## src/rtl/tlp_pkg.sv

```systemverilog
// -----------------------------------------------------------------------------
// tlp_pkg
//   Shared definitions for the PCIe-RX to XGMII-FIFO TLP packer:
//   - bit positions inside the 72-bit FIFO word
//   - TLP fmt/type codes that identify a Memory Write
//   - packer FSM state encoding
//   - small helper that turns a 4-bit keep group into a dword enable
// -----------------------------------------------------------------------------
package tlp_pkg;

    // FIFO word layout: [63:0] data, then the sideband flags, [71:69] zero.
    localparam int FIFO_W     = 72;
    localparam int FIFO_START = 64;
    localparam int FIFO_LAST  = 65;
    localparam int FIFO_EN_LO = 66;
    localparam int FIFO_EN_HI = 67;
    localparam int FIFO_IFG   = 68;

    // Header fields for a Memory Write with data, 3DW or 4DW header.
    localparam logic [1:0] FMT_3DW_D = 2'b10;
    localparam logic [1:0] FMT_4DW_D = 2'b11;
    localparam logic [4:0] TYPE_MEM  = 5'b00000;

    typedef enum logic [2:0] {
        S_IDLE = 3'd0,
        S_HOLD = 3'd1,
        S_FWD  = 3'd2,
        S_LAST = 3'd3,
        S_DROP = 3'd4
    } state_t;

    // A dword is valid on the FIFO side only when all four of its bytes are kept.
    function automatic logic dw_enable(input logic [3:0] i_keep);
        return (i_keep == 4'hF);
    endfunction

endpackage

```

## src/rtl/tlp_mwr_filter.sv

```systemverilog
// -----------------------------------------------------------------------------
// tlp_mwr_filter
//   Purely combinational TLP inspection. The top registers the beat-0 results
//   and uses the beat-1 window hit for its forward decision.
//
//   i_tdata     current AXIS beat
//   i_is_4dw    header size recorded from beat 0 (selects the address dword)
//   i_win_base  address window base
//   i_win_mask  address window mask
//   o_is_mwr    beat 0 is a Memory Write header (3DW or 4DW)
//   o_is_4dw    beat 0 carries a 4DW header
//   o_hit       beat 1 address falls inside the window
// -----------------------------------------------------------------------------
module tlp_mwr_filter
    import tlp_pkg::*;
(
    input  logic [63:0] i_tdata,
    input  logic        i_is_4dw,
    input  logic [31:0] i_win_base,
    input  logic [31:0] i_win_mask,
    output logic        o_is_mwr,
    output logic        o_is_4dw,
    output logic        o_hit
);

    logic [1:0]  w_fmt;
    logic [4:0]  w_type;
    logic [31:0] w_addr;
    logic        w_upper_ok;

    assign w_fmt  = i_tdata[30:29];
    assign w_type = i_tdata[28:24];

    assign o_is_mwr = (w_type == TYPE_MEM) &&
                      ((w_fmt == FMT_3DW_D) || (w_fmt == FMT_4DW_D));
    assign o_is_4dw = (w_fmt == FMT_4DW_D);

    // A 4DW header puts the upper address in the low dword of beat 1; the
    // window is 32-bit, so any non-zero upper address is a miss.
    assign w_addr     = i_is_4dw ? i_tdata[63:32] : i_tdata[31:0];
    assign w_upper_ok = ~i_is_4dw | (i_tdata[31:0] == 32'h0);

    assign o_hit = w_upper_ok && ((w_addr & i_win_mask) == (i_win_base & i_win_mask));

endmodule

```

## src/rtl/tlp_fifo_packer.sv

```systemverilog
// -----------------------------------------------------------------------------
// tlp_fifo_packer
//   Filters PCIe RX TLPs down to in-window Memory Writes and repacks them into
//   72-bit FIFO words for the XGMII transmit engine. One beat is always held
//   back so the final word can be tagged "last" once tlast has been seen.
//
//   pcie_clk / sys_rst      clock, synchronous active-high reset
//   s_axis_rx_*             64-bit AXI-Stream TLP input (tkeep 8'h0F or 8'hFF)
//   din / wr_en             FIFO write word and strobe (registered)
//   full / almost_full      FIFO status; almost_full gates the start of a TLP
//   fwd_en                  0 drops every TLP
//   win_base / win_mask     address window for the forward decision
//   fwd_cnt / drop_cnt      wrapping TLP statistics
// -----------------------------------------------------------------------------
module tlp_fifo_packer
    import tlp_pkg::*;
#(
    parameter int unsigned IFG_ON_LAST = 1,
    parameter int unsigned CNT_W       = 32
) (
    input  logic              pcie_clk,
    input  logic              sys_rst,
    input  logic [63:0]       s_axis_rx_tdata,
    input  logic [7:0]        s_axis_rx_tkeep,
    input  logic              s_axis_rx_tlast,
    input  logic              s_axis_rx_tvalid,
    output logic              s_axis_rx_tready,
    output logic [FIFO_W-1:0] din,
    output logic              wr_en,
    input  logic              full,
    input  logic              almost_full,
    input  logic              fwd_en,
    input  logic [31:0]       win_base,
    input  logic [31:0]       win_mask,
    output logic [CNT_W-1:0]  fwd_cnt,
    output logic [CNT_W-1:0]  drop_cnt
);

    state_t r_state;
    state_t w_next_state;

    logic [63:0]       r_hold_data;
    logic [7:0]        r_hold_keep;
    logic              r_is_mwr;
    logic              r_is_4dw;
    logic [FIFO_W-1:0] r_din;
    logic              r_wr_en;
    logic [CNT_W-1:0]  r_fwd_cnt;
    logic [CNT_W-1:0]  r_drop_cnt;

    logic              w_is_mwr;
    logic              w_is_4dw;
    logic              w_hit;
    logic              w_forward;
    logic              w_tready_fsm;
    logic              w_tready;
    logic              w_accept;
    logic              w_load_hold;
    logic              w_capture;
    logic              w_wr_req;
    logic              w_wr_start;
    logic              w_wr_last;
    logic              w_fwd_inc;
    logic              w_drop_inc;
    logic [FIFO_W-1:0] w_word;

    tlp_mwr_filter u_filter (
        .i_tdata    (s_axis_rx_tdata),
        .i_is_4dw   (r_is_4dw),
        .i_win_base (win_base),
        .i_win_mask (win_mask),
        .o_is_mwr   (w_is_mwr),
        .o_is_4dw   (w_is_4dw),
        .o_hit      (w_hit)
    );

    // Configuration is only looked at here, on the beat-1 decision.
    assign w_forward = fwd_en & r_is_mwr & w_hit;

    // ---------------------------------------------------------------- state reg
    always_ff @(posedge pcie_clk) begin
        if (sys_rst) begin
            r_state <= S_IDLE;
        end else begin
            r_state <= w_next_state;
        end
    end

    // ---------------------------------------------------------------- tready
    // LAST stalls the stream for the cycle the held word drains; DROP never
    // stalls because nothing is written to the FIFO.
    always_comb begin
        w_tready_fsm = 1'b0;
        case (r_state)
            S_IDLE:  w_tready_fsm = ~almost_full;
            S_HOLD:  w_tready_fsm = ~full;
            S_FWD:   w_tready_fsm = ~full;
            S_LAST:  w_tready_fsm = 1'b0;
            S_DROP:  w_tready_fsm = 1'b1;
            default: w_tready_fsm = 1'b0;
        endcase
    end

    assign w_tready = w_tready_fsm & ~sys_rst;
    assign w_accept = s_axis_rx_tvalid & w_tready;

    // ---------------------------------------------------------------- next state
    always_comb begin
        w_next_state = r_state;
        case (r_state)
            S_IDLE: begin
                if (w_accept && !s_axis_rx_tlast) w_next_state = S_HOLD;
            end
            S_HOLD: begin
                if (w_accept) begin
                    if (w_forward) w_next_state = s_axis_rx_tlast ? S_LAST : S_FWD;
                    else           w_next_state = s_axis_rx_tlast ? S_IDLE : S_DROP;
                end
            end
            S_FWD: begin
                if (w_accept && s_axis_rx_tlast) w_next_state = S_LAST;
            end
            S_LAST: begin
                if (!full) w_next_state = S_IDLE;
            end
            S_DROP: begin
                if (w_accept && s_axis_rx_tlast) w_next_state = S_IDLE;
            end
            default: w_next_state = S_IDLE;
        endcase
    end

    // ---------------------------------------------------------------- actions
    // NOTE: every signal written here gets a default first so no path infers a latch.
    always_comb begin
        w_load_hold = 1'b0;
        w_capture   = 1'b0;
        w_wr_req    = 1'b0;
        w_wr_start  = 1'b0;
        w_wr_last   = 1'b0;
        w_fwd_inc   = 1'b0;
        w_drop_inc  = 1'b0;
        case (r_state)
            S_IDLE: begin
                w_load_hold = w_accept;
                w_capture   = w_accept;
                w_drop_inc  = w_accept & s_axis_rx_tlast;
            end
            S_HOLD: begin
                if (w_accept) begin
                    if (w_forward) begin
                        w_wr_req    = 1'b1;
                        w_wr_start  = 1'b1;
                        w_load_hold = 1'b1;
                    end else begin
                        w_drop_inc  = s_axis_rx_tlast;
                    end
                end
            end
            S_FWD: begin
                w_wr_req    = w_accept;
                w_load_hold = w_accept;
            end
            S_LAST: begin
                if (!full) begin
                    w_wr_req  = 1'b1;
                    w_wr_last = 1'b1;
                    w_fwd_inc = 1'b1;
                end
            end
            S_DROP: begin
                w_drop_inc = w_accept & s_axis_rx_tlast;
            end
            default: ;
        endcase
    end

    // The FIFO word is always built from the held beat, never the live one.
    always_comb begin
        w_word             = '0;
        w_word[63:0]       = r_hold_data;
        w_word[FIFO_START] = w_wr_start;
        w_word[FIFO_LAST]  = w_wr_last;
        w_word[FIFO_EN_LO] = dw_enable(r_hold_keep[3:0]);
        w_word[FIFO_EN_HI] = dw_enable(r_hold_keep[7:4]);
        w_word[FIFO_IFG]   = w_wr_last & (IFG_ON_LAST != 0);
    end

    // ---------------------------------------------------------------- datapath
    // NOTE: sequential state uses non-blocking assignments only.
    always_ff @(posedge pcie_clk) begin
        if (sys_rst) begin
            r_hold_data <= '0;
            r_hold_keep <= '0;
            r_is_mwr    <= 1'b0;
            r_is_4dw    <= 1'b0;
            r_din       <= '0;
            r_wr_en     <= 1'b0;
            r_fwd_cnt   <= '0;
            r_drop_cnt  <= '0;
        end else begin
            r_wr_en <= w_wr_req;
            if (w_wr_req) begin
                r_din <= w_word;
            end
            // Hold only changes on an accepted beat, so a stall leaves it intact.
            if (w_load_hold) begin
                r_hold_data <= s_axis_rx_tdata;
                r_hold_keep <= s_axis_rx_tkeep;
            end
            if (w_capture) begin
                r_is_mwr <= w_is_mwr;
                r_is_4dw <= w_is_4dw;
            end
            if (w_fwd_inc) begin
                r_fwd_cnt <= r_fwd_cnt + CNT_W'(1);
            end
            if (w_drop_inc) begin
                r_drop_cnt <= r_drop_cnt + CNT_W'(1);
            end
        end
    end

    assign s_axis_rx_tready = w_tready;
    assign din              = r_din;
    assign wr_en            = r_wr_en;
    assign fwd_cnt          = r_fwd_cnt;
    assign drop_cnt         = r_drop_cnt;

endmodule

```

## config.mk

```make
export PLATFORM = ihp-sg13g2
export DESIGN_NAME = tlp_fifo_packer
export DESIGN_NICKNAME = d
export VERILOG_FILES = /design/src/rtl/tlp_pkg.sv /design/src/rtl/tlp_mwr_filter.sv /design/src/rtl/tlp_fifo_packer.sv
export SDC_FILE = /design/constraint.sdc
export NUM_CORES = 1
export LEC_CHECK = 0
export BUFFER_PORTS_ARGS = -buffer_cell sg13g2_buf_4
export CAP_MARGIN = 15
export CORE_MARGIN = 25
export CORE_UTILIZATION = 49
export CTS_BUF_LIST = sg13g2_buf_4 sg13g2_buf_8
export CTS_CLUSTER_DIAMETER = 50
export DETAILED_ROUTE_END_ITERATION = 7
export PLACE_DENSITY = 0.83
export SETUP_SLACK_MARGIN = 0.15
export SLEW_MARGIN = 20
export SYNTH_ARGS = -nofsm -noshare
export SYNTH_HDL_FRONTEND = slang
export SYNTH_SLANG_ARGS = --single-unit
```

## constraint.sdc

```tcl
create_clock -name pcie_clk -period 3.45 [get_ports pcie_clk]
set_input_delay 0.69 -clock pcie_clk [delete_from_list [all_inputs] [get_ports pcie_clk]]
set_output_delay 0.69 -clock pcie_clk [all_outputs]
set_load 0.02 [all_outputs]
```

======== Word level (Yosys, flattened, before mapping) ========
Cells that the tools add are included.
storage, ports and cells
  word-level logic and storage cells ...... 72
  register bits after elaboration ......... 211
  input port bits ......................... 143
cells by class
  mux-type cells .......................... 22
  bitwise gates (word level) .............. 12
  eq/ne operators ......................... 14
  reduce and logical (&&, ||, !) cells .... 13
  add/sub/neg operators ................... 2
operator list
  cell                     count
  $add A32 B1 Y32 const B  2
  $and A32 B32 Y32         2
  $eq A32 B32 Y1           1
  $logic_not A32 Y1        1
  $mux W32                 1
  $mux W3                  7
  $pmux W3 S5              1
  $ne A2 B2 Y1 const B     5
  $mux W1                  9
  $eq A4 B4 Y1 const B     2
  $eq A3 B2 Y1 const B     2
  $pmux W1 S3              2
  $reduce_or A2 Y1         3
  $and A1 B1 Y1            5
  $logic_not A5 Y1         1
  $reduce_and A5 Y1        1
  $eq A2 B2 Y1 const B     2
  $logic_and A1 B1 Y1      4
  $not A1 Y1               4
  $pmux W1 S2              2
  $eq A3 B1 Y1 const B     1
  $eq A3 B3 Y1 const B     1
  $logic_not A3 Y1         1
  $logic_not A1 Y1         1
  2 further kinds          2

======== Longest topological paths before layout ========
Gate-level depths: netlist of the first run.
  word-level depth ........................ 8
  depth in mapped cells ................... 14
  gate-level depth less buffers ........... 8

======== Hierarchy ========
A second synthesis of the first run with hierarchy kept.
unflattened totals
  cells, all modules ...................... 1,098
  area total of the unflattened synthesis .. 18,987.0 µm²
by module, submodules not included
  module           instances  cells each  seq. area each (µm²)  area each (µm²)
  tlp_fifo_packer  1          995         10,287.6              17,363.7
  tlp_mwr_filter   1          103         0.0                   1,623.3

======== Least setup slack after synthesis of the first run ========
OpenSTA, ideal clock, no wires.
  path kind ............................... input -> output
  start ................................... input sys_rst
  end ..................................... output s_axis_rx_tready
  data arrival time ....................... 1.410 ns
  required time ........................... 2.760 ns
  stages .................................. 5
  path slack .............................. 1.350 ns
  cell sequence ........................... buf_1 > buf_1 > buf_1 > buf_1 > nor2_1
on the way
  longest elaborated chain between the ends .. 2
RTL lines
  item           RTL line                source
  from (decl)    tlp_fifo_packer.sv:22   input logic sys_rst,
  $not A1 Y1     tlp_fifo_packer.sv:104  assign w_tready = w_tready_fsm & ~sys_rst;
  $and A1 B1 Y1  tlp_fifo_packer.sv:104
  to (decl)      tlp_fifo_packer.sv:27   output logic s_axis_rx_tready,
Every way passes these cells.

======== Final worst setup path of the first run ========
  start ................................... register r_is_4dw
  end ..................................... register r_din[49], in the netlist din[49]
on the way
  longest elaborated chain between the ends .. 8
RTL lines
  item                     RTL line                source
  from (decl)              tlp_fifo_packer.sv:45   logic r_is_4dw;
  from (signal assigned)   tlp_fifo_packer.sv:213  r_is_4dw <= w_is_4dw;
  $mux W32                 tlp_mwr_filter.sv:40    assign w_addr = i_is_4dw ? i_tdata[63:32] : i_tdata[31:0];
  $and A32 B32 Y32         tlp_mwr_filter.sv:43    assign o_hit = w_upper_ok && ((w_addr & i_win_mask) == (i_win_base & i_win_mask));
  $eq A32 B32 Y1           tlp_mwr_filter.sv:43
  $logic_and A1 B1 Y1 (*)  tlp_mwr_filter.sv:43
  $and A1 B1 Y1 (*)        tlp_fifo_packer.sv:78   assign w_forward = fwd_en & r_is_mwr & w_hit;
  $mux W1 (*)              tlp_fifo_packer.sv:151  if (w_forward) begin
  $mux W1 (*)              tlp_fifo_packer.sv:150  if (w_accept) begin
  $pmux W1 S3 (*)          tlp_fifo_packer.sv:143  case (r_state)
  to (signal assigned)     tlp_fifo_packer.sv:204  r_din <= w_word;
  to (decl)                tlp_fifo_packer.sv:46   logic [FIFO_W-1:0] r_din;
Mark *: on every way between the ends. The rest lies on a longest branch, timed or not.
A chain may end at the register's enable or synchronous reset.

==> results.md, run 1 <==
- Status: completed
- Setup ws final: 0.594 ns
- Critical path required time: 3.60 ns
- Cell Count, Final, Fillers Out: 1543
- CTS sink count: 210
- Global route total overflow: 0
- Register area share after synthesis: 53.0%
- Synth Register Bits: 210
- Postcts setup bufs: 0
- Vias in the first global route: 8727
- Unique masters post-synth: 34
- Initial Utilization: 49.8%
- Setup Skew: 0.00774 ns
- Synth warn: 1
- Syn Inst Count: 995
- IO Port Bufs: 277
- Post-Synthesis Cell Area: 19400 um^2
- PD cells: 206 nW/um^2
- Fin. max-slew vios: 0
- Share of cells above drive strength 1: 21.8%
- Setup crit end kind: flop
- First-pass GRT wire length: 66.2 mm
- Fmax achieved: 0.350 GHz
- Arrival time of the worst setup path: 3.01 ns
- Io pins: 281
- Most common cell after layout, fill and taps aside: buf_4
- Drt wl/cell: 29.1 um
- Final net count: 1673
- Total die area: 62000 um^2
- CP max-delay cell: a221oi_1
- CP Max Fanout: 8
- Worst-case vdd ir drop: 0.00421 V
- Worst slew pin tran: 0.598 ns
- Post-synth top flop: dfrbpq_1
- Setup_tns: 0 ns
- Final setup violation count: 0
- Final min period: 2.86 ns
- Cts hold-fix bufs: 0
- Most frequent cells in the layout: buf_4 (279), dfrbpq_1 (210), tiehi (210)
- RSZ-0062 raised after global routing: no
- Max-cap violations: 0
- FF+latch area: 10300 um^2
- Worst path cell trace: buf_4 > buf_1 > mux2_1 > xor2_1 > a22oi_1 > nand4_1 > or3_1 > nor2_1 > a221oi_1 > buf_4 > buf_1 > mux2_1
- CP bufs+invs: 4
- PostCTS Resize Cnt: 0
- Die X-Extent: 249 um
- WS Path Type: reg -> reg
- Chip Height: 249 um
- Worst slew margin: 76.1%
- DR iter-0 viols: 479
- Pin count of the biggest net entering global routing: 9
- Clock slew at reported path FFs: 0.03 ns
- Antenna violations before repair: 0
- Final Hold Violating Endpoints: 0
- Core area: 39000 um^2
- N_taps: 0
- Crit path max-delay family: buffers and inverters
- Detail Route Antenna Nets: 0
- Hold Crit Class: reg -> reg
- Synthesis-to-finish area growth: 34.1%
- TritonRoute pass-1 iters: 5
- # rows: 52
- Area of the multi-input gates: 8320 um^2
- TritonCTS clock tree: built
- Worst-case clock buffer depth: 3
- Number of remaining DRC errors: 0
- Clk root buf: buf_8
- Detailed-route via count: 8274
- H-tree Lvls: 3
- Slowest cell delay on critical path: 0.50 ns
- Total GRT Usage: 9.47%
- Max-fanout violation count: 0
- CTS Buf Count: 41
- Ant. Diodes: 0
- Syn_area_per_cell: 19.5 um^2
- LEAKAGE: 991 nW
- Detail Placement HPWL: 37.9 mm
- Gpl congestion: 0.588
- Clock latency on the worst-skew pair: 0.27 ns
- Fillers: 1849
- DRT Wirelength: 45.0 mm
- Crit share post-route: 82.8%
- Via/cell ratio: 5.36
- Dpl ws: 0.511 ns
- Startpoint Class: flop
- Placed cells: 1487
[cells in the mapped netlist (16+ instances only)]
| library cell | count | share of area, % |
|---|---|---|
| a22oi_1 | 16 | 0.89 |
| nor2b_1 | 144 | 6.7 |
| xnor2_1 | 16 | 1.2 |
| nand2_1 | 31 | 1.2 |
| buf_1 | 44 | 1.6 |
| mux2_1 | 172 | 16 |
| nand3_1 | 23 | 1.1 |
| nor2_1 | 50 | 1.9 |
| o21ai_1 | 42 | 2.0 |
| nand4_1 | 21 | 1.2 |
| xor2_1 | 48 | 3.6 |
| or3_1 | 23 | 1.5 |
| dfrbpq_1 | 210 | 53 |
| buf_2 | 18 | 0.84 |
| inv_1 | 22 | 0.62 |
| a21oi_1 | 35 | 1.6 |
[where the power goes]
group / internal (mW) / total [mW] / switching [mW]
Combinational: 0.172 / 0.317 / 0.145
Clock: 1.00 / 1.67 / 0.669
Sequential: 3.36 / 3.37 / 0.00880
[kinds of logic (layout without fill, tap and decap cells)]
family	Yosys count	after routing	share of synthesized area (%)
other cells	2	213	0.0748
mux	172	172	16.1
simple gates	353	353	17.0
xor+xnor	64	64	4.78
buf+inv	95	432	4.11
compound gates	99	99	4.93
flops	210	210	53.0
[state kept, by name (all words and copies together), names as in the netlist]
signal / count
din: 68
r_hold_data: 64
drop_cnt: 32
fwd_cnt: 32
r_hold_keep: 8
r_state: 3
r_is_4dw: 1
r_is_mwr: 1
wr_en: 1
[worst register-to-register path: stages, from the launching register on]
cell and delay, ns:
dfrbpq_1 0.31, buf_4 0.19, buf_1 0.21, mux2_1 0.22, xor2_1 0.08, a22oi_1 0.13, nand4_1 0.08, or3_1 0.18
nor2_1 0.10, a221oi_1 0.50, buf_4 0.29, buf_1 0.24, mux2_1 0.22
[layout make-up]
class                      instances  share of cell area [%]
clock inverter                    10                   0.328
tie                              213                    5.94
inverter                          22                   0.460
timing repair buffer             354                    17.7
clock buffer                      46                    4.17
multi-input combinational        688                    31.9
sequential                       210                    39.5
[layer usage]
metal   vias up  wire, um  track usage [%]
Metal5        -         0                0
Metal4        0       945           0.0630
Metal3      170     18800             14.2
Metal2     3645     25200             24.7
Metal1     4459         -                -
[path summary, 6_finish.rpt]
check                                                 to  cells past startpoint  slack (ns)                startpoint
worst min-delay path            fwd_cnt[28]$_SDFFE_PP0P_                      2        0.33  fwd_cnt[28]$_SDFFE_PP0P_
worst max register to register      din[49]$_SDFFE_PP0P_                     12        0.59     r_is_4dw$_SDFFE_PP0P_
worst max-delay path                din[49]$_SDFFE_PP0P_                     12        0.59     r_is_4dw$_SDFFE_PP0P_
worst min register to register  fwd_cnt[28]$_SDFFE_PP0P_                      2        0.33  fwd_cnt[28]$_SDFFE_PP0P_
[per-stage QoR]
stage	instance area, um^2	power [mW]	util (%)	hold WS [ns]
2_1_floorplan	20900	3.56	-	0.281
3_3_place_gp	24900	3.71	63.8	0.310
3_5_place_dp	24900	3.71	63.8	0.328
4_1_cts	26000	5.37	66.8	0.337
5_1_grt	26000	5.50	66.8	0.349
6_report	26000	5.35	66.8	0.332
No activity file was read; power rests on OpenSTA's default activity.
==> run 2: changes to the inputs <==
==> constraint.sdc (replaced) <==
create_clock -name pcie_clk -period 2.9 [get_ports pcie_clk]
set_input_delay 0.58 -clock pcie_clk [delete_from_list [all_inputs] [get_ports pcie_clk]]
set_output_delay 0.58 -clock pcie_clk [all_outputs]
set_load 0.02 [all_outputs]
==> run 2 against run 1 <==
Net effect:
- setup slack worse by 0.20 ns
- utilization up 0.20 points
- combinational power up 20%
- final cell count rose by 0.58%
- register-to-register slack worse by 0.20 ns
- total power grew 18%
- die area unchanged
- hold slack lost 0.0082 ns
- sequential share of layout area is 0.12 points lower
- non-clock buffer count grew 5
- critical path type unchanged
- largest cell class unchanged
- largest power group unchanged
==> results.md, run 2 (synthesis results as in run 1) <==
- Via/cell ratio: 5.34 (was 5.36)
- CTS sink count: 210 (unchanged)
- Crit path max-delay family: compound AO/OA/AOI/OAI gates (was buffers and inverters)
- DRT Wirelength: 44.6 mm (was 45.0 mm)
- Largest register FFs: 68 (unchanged)
- Chip Height: 249 um (unchanged)
- Vias in the first global route: 8701 (was 8727)
- PD cells: 242 nW/um^2 (was 206 nW/um^2)
- Max-fanout violation count: 0 (unchanged)
- Int Power: 5.33 mW (was 4.53 mW)
- CTS Buf Count: 41 (unchanged)
- Setup crit end kind: flop (unchanged)
- Total die area: 62000 um^2 (unchanged)
- Drt wl/cell: 28.7 um (was 29.1 um)
- Finished Core Util: 67.0% (was 66.8%)
- Final setup violation count: 0 (unchanged)
- IO Port Bufs: 277 (unchanged)
- Fmax achieved: 0.399 GHz (was 0.350 GHz)
- Detail Placement HPWL: 37.5 mm (was 37.9 mm)
- Io pins: 281 (unchanged)
- Setup Skew: 0.00605 ns (was 0.00774 ns)
- WS Path Type: reg -> reg (unchanged)
- Most frequent cells in the layout: buf_4 (285), dfrbpq_1 (210), tiehi (210) (was buf_4 (279), dfrbpq_1 (210), tiehi (210))
- TritonRoute pass-1 iters: 4 (was 5)
- Critical path required time: 3.04 ns (was 3.60 ns)
- Number of remaining DRC errors: 0 (unchanged)
- Max-cap violations: 0 (unchanged)
- Detail Route Antenna Nets: 0 (unchanged)
- TritonCTS clock tree: built (unchanged)
- Worst slew margin: 87.2% (was 76.1%)
- Clock latency on the worst-skew pair: 0.27 ns (about the same)
- First-pass GRT wire length: 65.3 mm (was 66.2 mm)
- Clock slew at reported path FFs: 0.03 ns (about the same)
- Synthesis-to-finish area growth: 34.5% (was 34.1%)
- Psw: 0.987 mW (was 0.823 mW)
- CP bufs+invs: 3 (was 4)
- WL Metal3: 18.4 mm (was 18.8 mm)
- Setup ws final: 0.394 ns (was 0.594 ns)
- Global route total overflow: 0 (unchanged)
- Cts hold-fix bufs: 0 (unchanged)
- Core area: 39000 um^2 (unchanged)
- Combinational Power Share: 6.0% (was 5.9%)
- PostCTS Resize Cnt: 0 (unchanged)
- DR iter-0 viols: 475 (was 479)
- DRT Metal2 WL: 25.2 mm (about the same)
- Worst-case clock buffer depth: 3 (unchanged)
- Initial Utilization: 49.8% (unchanged)
- Gpl congestion: 0.586 (was 0.588)
- Share of cells above drive strength 1: 22.3% (was 21.8%)
- Ant. Diodes: 0 (unchanged)
- CP max-delay cell: dfrbpq_1 (was a221oi_1)
- Setup_tns: 0 ns (unchanged)
- Most common cell after layout, fill and taps aside: buf_4 (unchanged)
- Dpl ws: 0.305 ns (was 0.511 ns)
- LEAKAGE: 994 nW (was 991 nW)
- # rows: 52 (unchanged)
- Total GRT Usage: 9.31% (was 9.47%)
- Part of the power in registers: 63.4% (was 62.9%)
- Clock power frac: 30.6% (was 31.2%)
- Worst slew pin tran: 0.322 ns (was 0.598 ns)
- Die X-Extent: 249 um (unchanged)
- Startpoint Class: flop (unchanged)
- Fin. max-slew vios: 0 (unchanged)
- Detailed-route via count: 8293 (was 8274)
- Crit share post-route: 86.4% (was 82.8%)
- RSZ-0062 raised after global routing: no (unchanged)
- Sw Ratio: 15.6% (was 15.4%)
- Worst path cell trace: buf_1 > mux2_1 > xor2_1 > a22oi_1 > and4_1 > nand4_1 > o21ai_1 > buf_8 > buf_1 > o21ai_1 > a21oi_1 (was buf_4 > buf_1 > mux2_1 > xor2_1 > a22oi_1 > nand4_1 > or3_1 > nor2_1 > a221oi_1 > buf_4 > buf_1 > mux2_1)
- Fillers: 1832 (was 1849)
- CP Max Fanout: 8 (unchanged)
- H-tree Lvls: 3 (unchanged)
- Slowest cell delay on critical path: 0.34 ns (was 0.50 ns)
- Final Hold Violating Endpoints: 0 (unchanged)
- Clk root buf: buf_8 (unchanged)
- Hold Crit Class: reg -> reg (unchanged)
- N_taps: 0 (unchanged)
- Antenna violations before repair: 0 (unchanged)
- Arrival time of the worst setup path: 2.65 ns (was 3.01 ns)
- Worst-case vdd ir drop: 0.00516 V (was 0.00421 V)
- Final min period: 2.51 ns (was 2.86 ns)
- Pin count of the biggest net entering global routing: 9 (unchanged)
- Top sig layer: Metal4 (unchanged)
- DR WL Metal4: 958 um (was 945 um)
- Status: completed (unchanged)
- Final net count: 1678 (was 1673)
[run 2: power by group through the flow]
| stage | Combinational [mW] | Clock, mW | Sequential (mW) |
|---|---|---|---|
| 5_1_grt | 0.415 | 2.06 | 4.01 |
| 3_3_place_gp | 0.368 | 0 | 4.04 |
| 6_report | 0.380 | 1.93 | 4.01 |
| 2_1_floorplan | 0.201 | 0 | 4.04 |
| 4_1_cts | 0.376 | 1.95 | 4.01 |
| 3_5_place_dp | 0.374 | 0 | 4.04 |
[run 2: final timing paths]
check | slack [ns] | cells after the start | endpoint | startpoint
worst min-delay path | 0.32 | 2 | drop_cnt[31]$_SDFFE_PP0P_ | drop_cnt[31]$_SDFFE_PP0P_
worst min register to register | 0.32 | 2 | drop_cnt[31]$_SDFFE_PP0P_ | drop_cnt[31]$_SDFFE_PP0P_
worst max register to register | 0.39 | 11 | drop_cnt[4]$_SDFFE_PP0P_ | r_is_4dw$_SDFFE_PP0P_
worst max-delay path | 0.39 | 11 | drop_cnt[4]$_SDFFE_PP0P_ | r_is_4dw$_SDFFE_PP0P_
[run 2: layer usage]
| layer | vias to the layer above | GRT usage (%) |
|---|---|---|
| Metal5 | - | 0 |
| Metal4 | 0 | 0.182 |
| Metal3 | 154 | 13.9 |
| Metal2 | 3659 | 24.3 |
| Metal1 | 4480 | - |
[run 2: layout make-up]
type	instances	area, um^2	share of cell area (%)
Sequential cell	210	10300	39.4
Multi-Input combinational cell	688	8320	31.8
Timing Repair Buffer	359	4690	18.0
Tie cell	213	1550	5.92
Clock buffer	43	1010	3.88
Clock inverter	17	136	0.521
Inverter	22	120	0.459
[run 2: worst reg2reg max path: cells and delay by family, from the launching register on]
kind | cells | stage delay (ns)
AO/OA/AOI/OAI | 4 | 0.63
buffers and inverters | 3 | 0.60
AND/OR/NAND/NOR | 2 | 0.47
flip-flops | 1 | 0.34
multiplexers | 1 | 0.23
XOR/XNOR | 1 | 0.11
[run 2: metrics by stage]
step,power (mW),hold slack (ns),std cells,instance area (um^2)
6_report,6.32,0.324,1552,26100
5_1_grt,6.48,0.359,1552,26100
4_1_cts,6.33,0.327,1551,26100
3_5_place_dp,4.42,0.317,1491,24900
3_3_place_gp,4.41,0.304,1491,24900
2_1_floorplan,4.24,0.281,1206,20900
[run 2: repair_timing]
item | CTS | global route
endpoints found under the setup margin | 0 | 10
setup buffers | 0 | 1
endpoints found under the hold margin | 0 | 0
